--- config.mk ---
export PLATFORM = asap7
export DESIGN_NAME = ber_win_cnt
export DESIGN_NICKNAME = d
export VERILOG_FILES = /design/src/rtl/ber_win_cnt.sv
export SDC_FILE = /design/constraint.sdc
export NUM_CORES = 1
export LEC_CHECK = 0
export BUFFER_PORTS_ARGS = -buffer_cell BUFx2_ASAP7_75t_R
export CAP_MARGIN = 20
export CORE_MARGIN = 1
export CORE_UTILIZATION = 45
export CORNER = TC
export DETAILED_ROUTE_END_ITERATION = 10
export PLACE_DENSITY = 0.68
export SLEW_MARGIN = 10
export SYNTH_ARGS = -nofsm -noshare
export SYNTH_HDL_FRONTEND = slang
export SYNTH_SLANG_ARGS = --single-unit
--- constraint.sdc ---
# times in ps, capacitances in fF
create_clock -name CLK -period 345 [get_ports CLK]
set_input_delay 69 -clock CLK [delete_from_list [all_inputs] [get_ports CLK]]
set_output_delay 69 -clock CLK [all_outputs]
set_load 0.5 [all_outputs]
--- src/rtl/ber_win_cnt.sv ---
// Measurement-window BER counter: counts compared bits up to a programmed window
// length, counts mismatches in a saturating counter, latches the total at window end.
module ber_win_cnt #(
  parameter int BW_BIT = 16,
  parameter int BW_ERR = 16
) (
  input  logic              RSTX,
  input  logic              CLK,
  input  logic              START,
  input  logic              ABORT,
  input  logic [BW_BIT-1:0] WIN,
  input  logic              VLD,
  input  logic              ERR,
  output logic              BUSY,
  output logic              DONE,
  output logic [BW_BIT-1:0] BIT_CNT,
  output logic [BW_ERR-1:0] ERR_CNT,
  output logic              ERR_SAT
);

  typedef enum logic {
    IDLE = 1'b0,
    RUN  = 1'b1
  } state_t;

  localparam logic [BW_ERR-1:0] ERR_MAX = '1;

  state_t            state_q, state_d;
  logic [BW_BIT-1:0] win_q, win_d;
  logic [BW_BIT-1:0] bit_q, bit_d;
  logic [BW_BIT-1:0] bit_inc;
  logic [BW_ERR-1:0] err_q, err_d;
  logic [BW_ERR-1:0] err_nxt;
  logic              sat_q, sat_d;
  logic              sat_nxt;
  logic [BW_ERR-1:0] err_cnt_q, err_cnt_d;
  logic              err_sat_q, err_sat_d;
  logic              done_q, done_d;

  always_comb begin
    state_d   = state_q;
    win_d     = win_q;
    bit_d     = bit_q;
    err_d     = err_q;
    sat_d     = sat_q;
    err_cnt_d = err_cnt_q;
    err_sat_d = err_sat_q;
    done_d    = 1'b0;

    // bit_q stays below win_q while running, so this increment cannot wrap
    bit_inc = bit_q + BW_BIT'(1);
    err_nxt = err_q;
    sat_nxt = sat_q;
    if (ERR) begin
      if (err_q == ERR_MAX) begin
        sat_nxt = 1'b1;
      end else begin
        err_nxt = err_q + BW_ERR'(1);
      end
    end

    if (ABORT) begin
      state_d = IDLE;
    end else if (START) begin
      state_d = RUN;
      win_d   = WIN;
      bit_d   = '0;
      err_d   = '0;
      sat_d   = 1'b0;
    end else if (state_q == RUN) begin
      if (win_q == '0) begin
        state_d   = IDLE;
        done_d    = 1'b1;
        err_cnt_d = '0;
        err_sat_d = 1'b0;
      end else if (VLD) begin
        bit_d = bit_inc;
        err_d = err_nxt;
        sat_d = sat_nxt;
        if (bit_inc == win_q) begin
          state_d   = IDLE;
          done_d    = 1'b1;
          err_cnt_d = err_nxt;
          err_sat_d = sat_nxt;
        end
      end
    end
  end

  always_ff @(posedge CLK or negedge RSTX) begin
    if (!RSTX) begin
      state_q   <= IDLE;
      win_q     <= '0;
      bit_q     <= '0;
      err_q     <= '0;
      sat_q     <= 1'b0;
      err_cnt_q <= '0;
      err_sat_q <= 1'b0;
      done_q    <= 1'b0;
    end else begin
      state_q   <= state_d;
      win_q     <= win_d;
      bit_q     <= bit_d;
      err_q     <= err_d;
      sat_q     <= sat_d;
      err_cnt_q <= err_cnt_d;
      err_sat_q <= err_sat_d;
      done_q    <= done_d;
    end
  end

  assign BUSY    = (state_q == RUN);
  assign DONE    = done_q;
  assign BIT_CNT = bit_q;
  assign ERR_CNT = err_cnt_q;
  assign ERR_SAT = err_sat_q;

endmodule

Yosys cells after proc, flatten, opt, wreduce, memory -nomap -nowiden --
Cells that the tools add are included.
Operators by class: add/subtract/negate cells 2, equal/unequal tests 3, muxes and demuxes 34, bitwise logic cells 2, reduce and logical (&&, ||, !) cells 8
Operators with widths (count):
- $mux W16 | 13
- $add A16 B1 Y16 const B | 2
- $mux W1 | 21
- $eq A16 B16 Y1 | 1
- $eq A16 B16 Y1 const B | 1
- $logic_not A16 Y1 | 1
- $reduce_bool A2 Y1 | 4
- $reduce_and A5 Y1 | 1
- $reduce_and A4 Y1 | 1
- $ne A2 B2 Y1 const B | 1
- $not A1 Y1 | 2
- $reduce_and A2 Y1 | 1
Storage, ports and cells: register bits after elaboration 68, input port bits 22, output and inout bits 35

Depth between registers and ports, before layout --
word-level depth 8, mapped depth 10, depth with buffers taken out 7

Least setup slack after synthesis --
No wires, ideal clock.
path type register to register, from register bit_q[3], in the netlist BIT_CNT[3], to register err_cnt_q[0], in the netlist ERR_CNT[0], arrival time 370.3 ps, required time 322.1 ps, slack -48.2 ps, stages on the path, launching flop included 9, buffers on the path 1, period minus slack after synthesis 393.2 ps, cells stage by stage DFFASRHQNx1 OR5x2 OR4x2 XNOR2x1 AOI21x1 AND5x2 NAND2x2 BUFx12f OAI21x1
On the way: word-level cells in the longest chain between the ends 4
RTL lines:
- start: declaration | line 30 | logic [BW_BIT-1:0] bit_q, bit_d;
- start signal: assignment | line 103 | bit_q <= bit_d;
- $add A16 B1 Y16 | line 51 | bit_inc = bit_q + BW_BIT'(1);
- $eq A16 B16 Y1 | line 80 | if (bit_inc == win_q) begin
- $reduce_bool A2 Y1 (no source line)
- $reduce_and A5 Y1 (no source line)
- end signal: assignment | line 106 | err_cnt_q <= err_cnt_d;
- end: declaration | line 36 | logic [BW_ERR-1:0] err_cnt_q, err_cnt_d;
No other way between the ends. A chain may end at the register's enable or synchronous reset.

Worst setup path after layout --
from register bit_q[3], in the netlist BIT_CNT[3], to register err_cnt_q[10], in the netlist ERR_CNT[10]
The elaborated chain is that of the path after synthesis.

==> results.sh <==
export IMPL_hold_path_class="in2async"
export IMPL_synth_xor_area_share=0.0632
export IMPL_postCtsHoldBufs=0
export IMPL_r2r_slack_ps=-25
export IMPL_num_vias=5087
export IMPL_diodes=0
export IMPL_wl_per_cell_um=1.82
export IMPL_combPwrFrac=0.298
export IMPL_cp_endpoint="ERR_CNT[10]"
export IMPL_ant_nets=0
export IMPL_critPathBufInv=1
export IMPL_switching_share=0.331
export IMPL_insertion_delay_ps=63
export IMPL_numPortBuffers=56
export IMPL_synth_top_area_cell="DFFASRHQNx1"
export IMPL_intPower_mw=0.338
export IMPL_max_freq_mhz=2700
export IMPL_crit_chain="OR5x2 > OR4x2 > OA21x2 > OA211x2 > BUFx6f > OA31x2 > AO21x1 > OAI21x1"
export IMPL_yosys_warnings=1
export IMPL_synth_compound_area_frac=0.221
export IMPL_crit_family="compound AO/OA/AOI/OAI gates"
export IMPL_syn2layout_area_growth_pct=23.2
export IMPL_place_area_sq_um=79.1
export IMPL_pin_count=57
export IMPL_ys_ff_latch=68
export IMPL_wl_m4_um=120
export IMPL_first_global_vias=4681
export IMPL_layout_setup_ws_ps=-24.7
export IMPL_clk_pin_slew_ps=23
export IMPL_worst_slew_pin_slew_ps=121
export IMPL_synth_area_leaders="DFFASRHQNx1, AO21x1, OAI21x1, NOR2x1, OR2x2"
export IMPL_synthFlopType="DFFASRHQNx1"
export IMPL_syn_inst=500
export IMPL_startpoint_type="flop"
export IMPL_ys_types=36
export IMPL_p_seq_frac=0.383
export IMPL_cp_startpoint="BIT_CNT[3]"
export IMPL_cts_tree="built"
export IMPL_finClkSkew_ps=4.30
export IMPL_r2r_cells=8
export IMPL_syn_area_sq_um=66.3
export IMPL_hold_ws_ps=15.9
export IMPL_switchingPower_mw=0.167
export IMPL_cts_made_buffers=9
export IMPL_rr_endpoint="ERR_CNT[10]"
export IMPL_synthArstFlopShare=1.00
export IMPL_row_count=44
export IMPL_clock_sinks=68
export IMPL_crit_arrival_ps=414
export IMPL_slew_violations=0
export IMPL_finalCritPeriodShare=1.07
export IMPL_drv_cap=0
export IMPL_max_slew_margin=0.623
export IMPL_cpMaxStageDelayCell="OR5x2"
export IMPL_yosys_area_share_simple=0.252
export IMPL_drive_above_1_share=0.352
export IMPL_avgViaCountPerCell=6.66
export IMPL_grt_setup_unrepaired="yes"
export IMPL_slowest_delay_ps=66
export IMPL_ir_worst_vdd_mv=1.70
export IMPL_hold_viol=0
export IMPL_globalRouteOverflowTotal=0
export IMPL_avgSynthCellArea_sq_um=0.133
export IMPL_layout_nets=695
export IMPL_grt_pass1_wl_um=2250
export IMPL_grt_max_degree=46
export IMPL_p_per_area_nw_per_um2=6180
export IMPL_finalInstanceArea_sq_um=81.6
export IMPL_m3_wirelength_um=727
export IMPL_place_gp_congestion=0.553
export IMPL_start_util=0.461
export IMPL_crit_cells=8
export IMPL_die_w_um=14.1
export IMPL_violations="negative setup slack"
export IMPL_first_pass_iters=3
export IMPL_crit_path_end_kind="flop"
export IMPL_core_area_sq_um=144
export IMPL_synth_fa_ha_area_frac=0
export IMPL_yosysSeqAreaShare=0.389
export IMPL_reg2reg_from="BIT_CNT[3]"
export IMPL_synth_top_area_frac=0.389
export IMPL_die_h_um=14.1
export IMPL_dieArea_sq_um=200
export IMPL_required_ps=389
export IMPL_grt_util_all_layers=0.0890
export IMPL_wl_m2_um=505
export IMPL_clk_path_buf_depth=2
export IMPL_dp_hpwl_um=1060
export IMPL_worstSetupPathType="reg2reg"
export IMPL_cts_htree_levels=3
export IMPL_drc_errors=0
export IMPL_synth_comb_area_leader="simple AND/OR/NAND/NOR gates"
export IMPL_clk_root_buffer_cell="BUFx4"
export IMPL_leakage_nw=69.7
export IMPL_critPathMaxFanout=8
export IMPL_status="finished, violations left"
export IMPL_clockPowerShare=0.319
export IMPL_wirelength_um=1390
export IMPL_drtIter0Drc=79
export IMPL_setup_viol=19
export IMPL_period_needed_ps=370
==> layout by cell type (no fill, tap or decap), types with 3 or more instances in the layout <==
cell	Yosys	routed
OR4x2	3	4
OA211x2	3	3
AO21x1	69	69
XOR2x2	8	8
OR5x1	3	3
OR3x1	24	24
DFFASRHQNx1	68	68
AOI21x1	3	3
NOR2x1	38	37
BUFx4	0	9
NAND2x1	8	8
XNOR2x2	17	17
OAI22x1	7	7
OR2x2	36	36
AND2x2	10	10
OR4x1	6	5
BUFx3	2	58
BUFx2	24	57
TIEHIx1	1	68
AND4x1	18	17
INVx1	60	60
AND5x1	5	5
AO32x1	3	3
OA21x2	15	15
BUFx6f	1	7
OA31x2	2	3
AND3x1	20	20
OAI21x1	33	33
==> logic make-up (layout without fill, tap and decap cells) <==
logic type      Yosys count  in the layout
simple gates            177            177
flops                    68             68
compound gates          140            141
buf+inv                  88            196
xor+xnor                 26             26
other cells               1             68
==> metrics by stage <==
step / utilization / instances / setup TNS (ps) / power, mW / setup WS [ps]
2_1_floorplan: - / 567 / -492 / 0.307 / -36.5
3_3_place_gp: 0.550 / 743 / -382 / 0.345 / -23.6
3_5_place_dp: 0.550 / 743 / -482 / 0.346 / -30.4
4_1_cts: 0.564 / 759 / -364 / 0.506 / -22.7
5_1_grt: 0.568 / 764 / -506 / 0.524 / -28.5
6_report: 0.568 / 764 / -414 / 0.505 / -24.7
==> synthesized netlist by cell type (3+ instances only) <==
cell and count:
OAI22x1 7, OA21x2 15, NAND2x1 8, XOR2x2 8
AND5x1 5, OR5x1 3, DFFASRHQNx1 68, XNOR2x2 17
AND4x1 18, AND3x1 20, BUFx2 24, AO32x1 3
AND2x2 10, OR3x1 24, OA211x2 3, AOI21x1 3
INVx1 60, OR4x1 6, OAI21x1 33, AO22x1 3
AO21x1 69, OR4x2 3, OR2x2 36, NOR2x1 38
==> repair_timing <==
action / in CTS / in global routing
setup buffers: 1 / 4
cloned: 1 / 1
setup endpoints to repair: 19 / 19
pin swaps: 6 / 11
gates resized for setup: 2 / 5
==> flip-flops by register name, indices dropped and copies added (netlist names) <==
register,flops
BIT_CNT,16
DONE,1
ERR_SAT,1
sat_q,1
ERR_CNT,16
win_q,16
BUSY,1
err_q,16
==> cell type report <==
type	count	area (sq um)
clock buffer	13	1.55
clock inverter	1	0.0729
fill	780	62.1
inverter	60	2.62
multi-input combinational	344	35.8
sequential	68	25.8
tap	88	2.57
tie	68	2.97
timing repair buffer	122	10.3
==> per-layer routing <==
metal / GRT usage / up-vias / share of wire
M7: 0 / - / 0
M4: 0.0299 / 37 / 0.086
M6: 0 / 0 / 0
M2: 0.189 / 2805 / 0.36
M3: 0.187 / 257 / 0.52
M5: 0.0283 / 0 / 0.027
M1: - / 1988 / -
==> worst min-delay path by stage <==
stage,from,endpoint,slack [ps],depth (start not counted)
4_1_cts,RSTX,err_q[14],18,1
2_1_floorplan,RSTX,BIT_CNT[0],48,0
3_3_place_gp,sat_q,sat_q,57,1
3_5_place_dp,sat_q,sat_q,59,1
5_1_grt,RSTX,err_q[14],16,1
6_report,RSTX,err_q[14],16,1
==> power groups by stage <==
| stage | logic [mW] | clock network, mW | registers [mW] |
|---|---|---|---|
| after global placement | 0.146 | 0 | 0.198 |
| final | 0.150 | 0.161 | 0.194 |
| after CTS | 0.149 | 0.163 | 0.194 |
| after floorplan | 0.107 | 0 | 0.201 |
| after global routing | 0.158 | 0.171 | 0.195 |
| after detailed placement | 0.148 | 0 | 0.199 |
(Power assumes the default switching activity.)
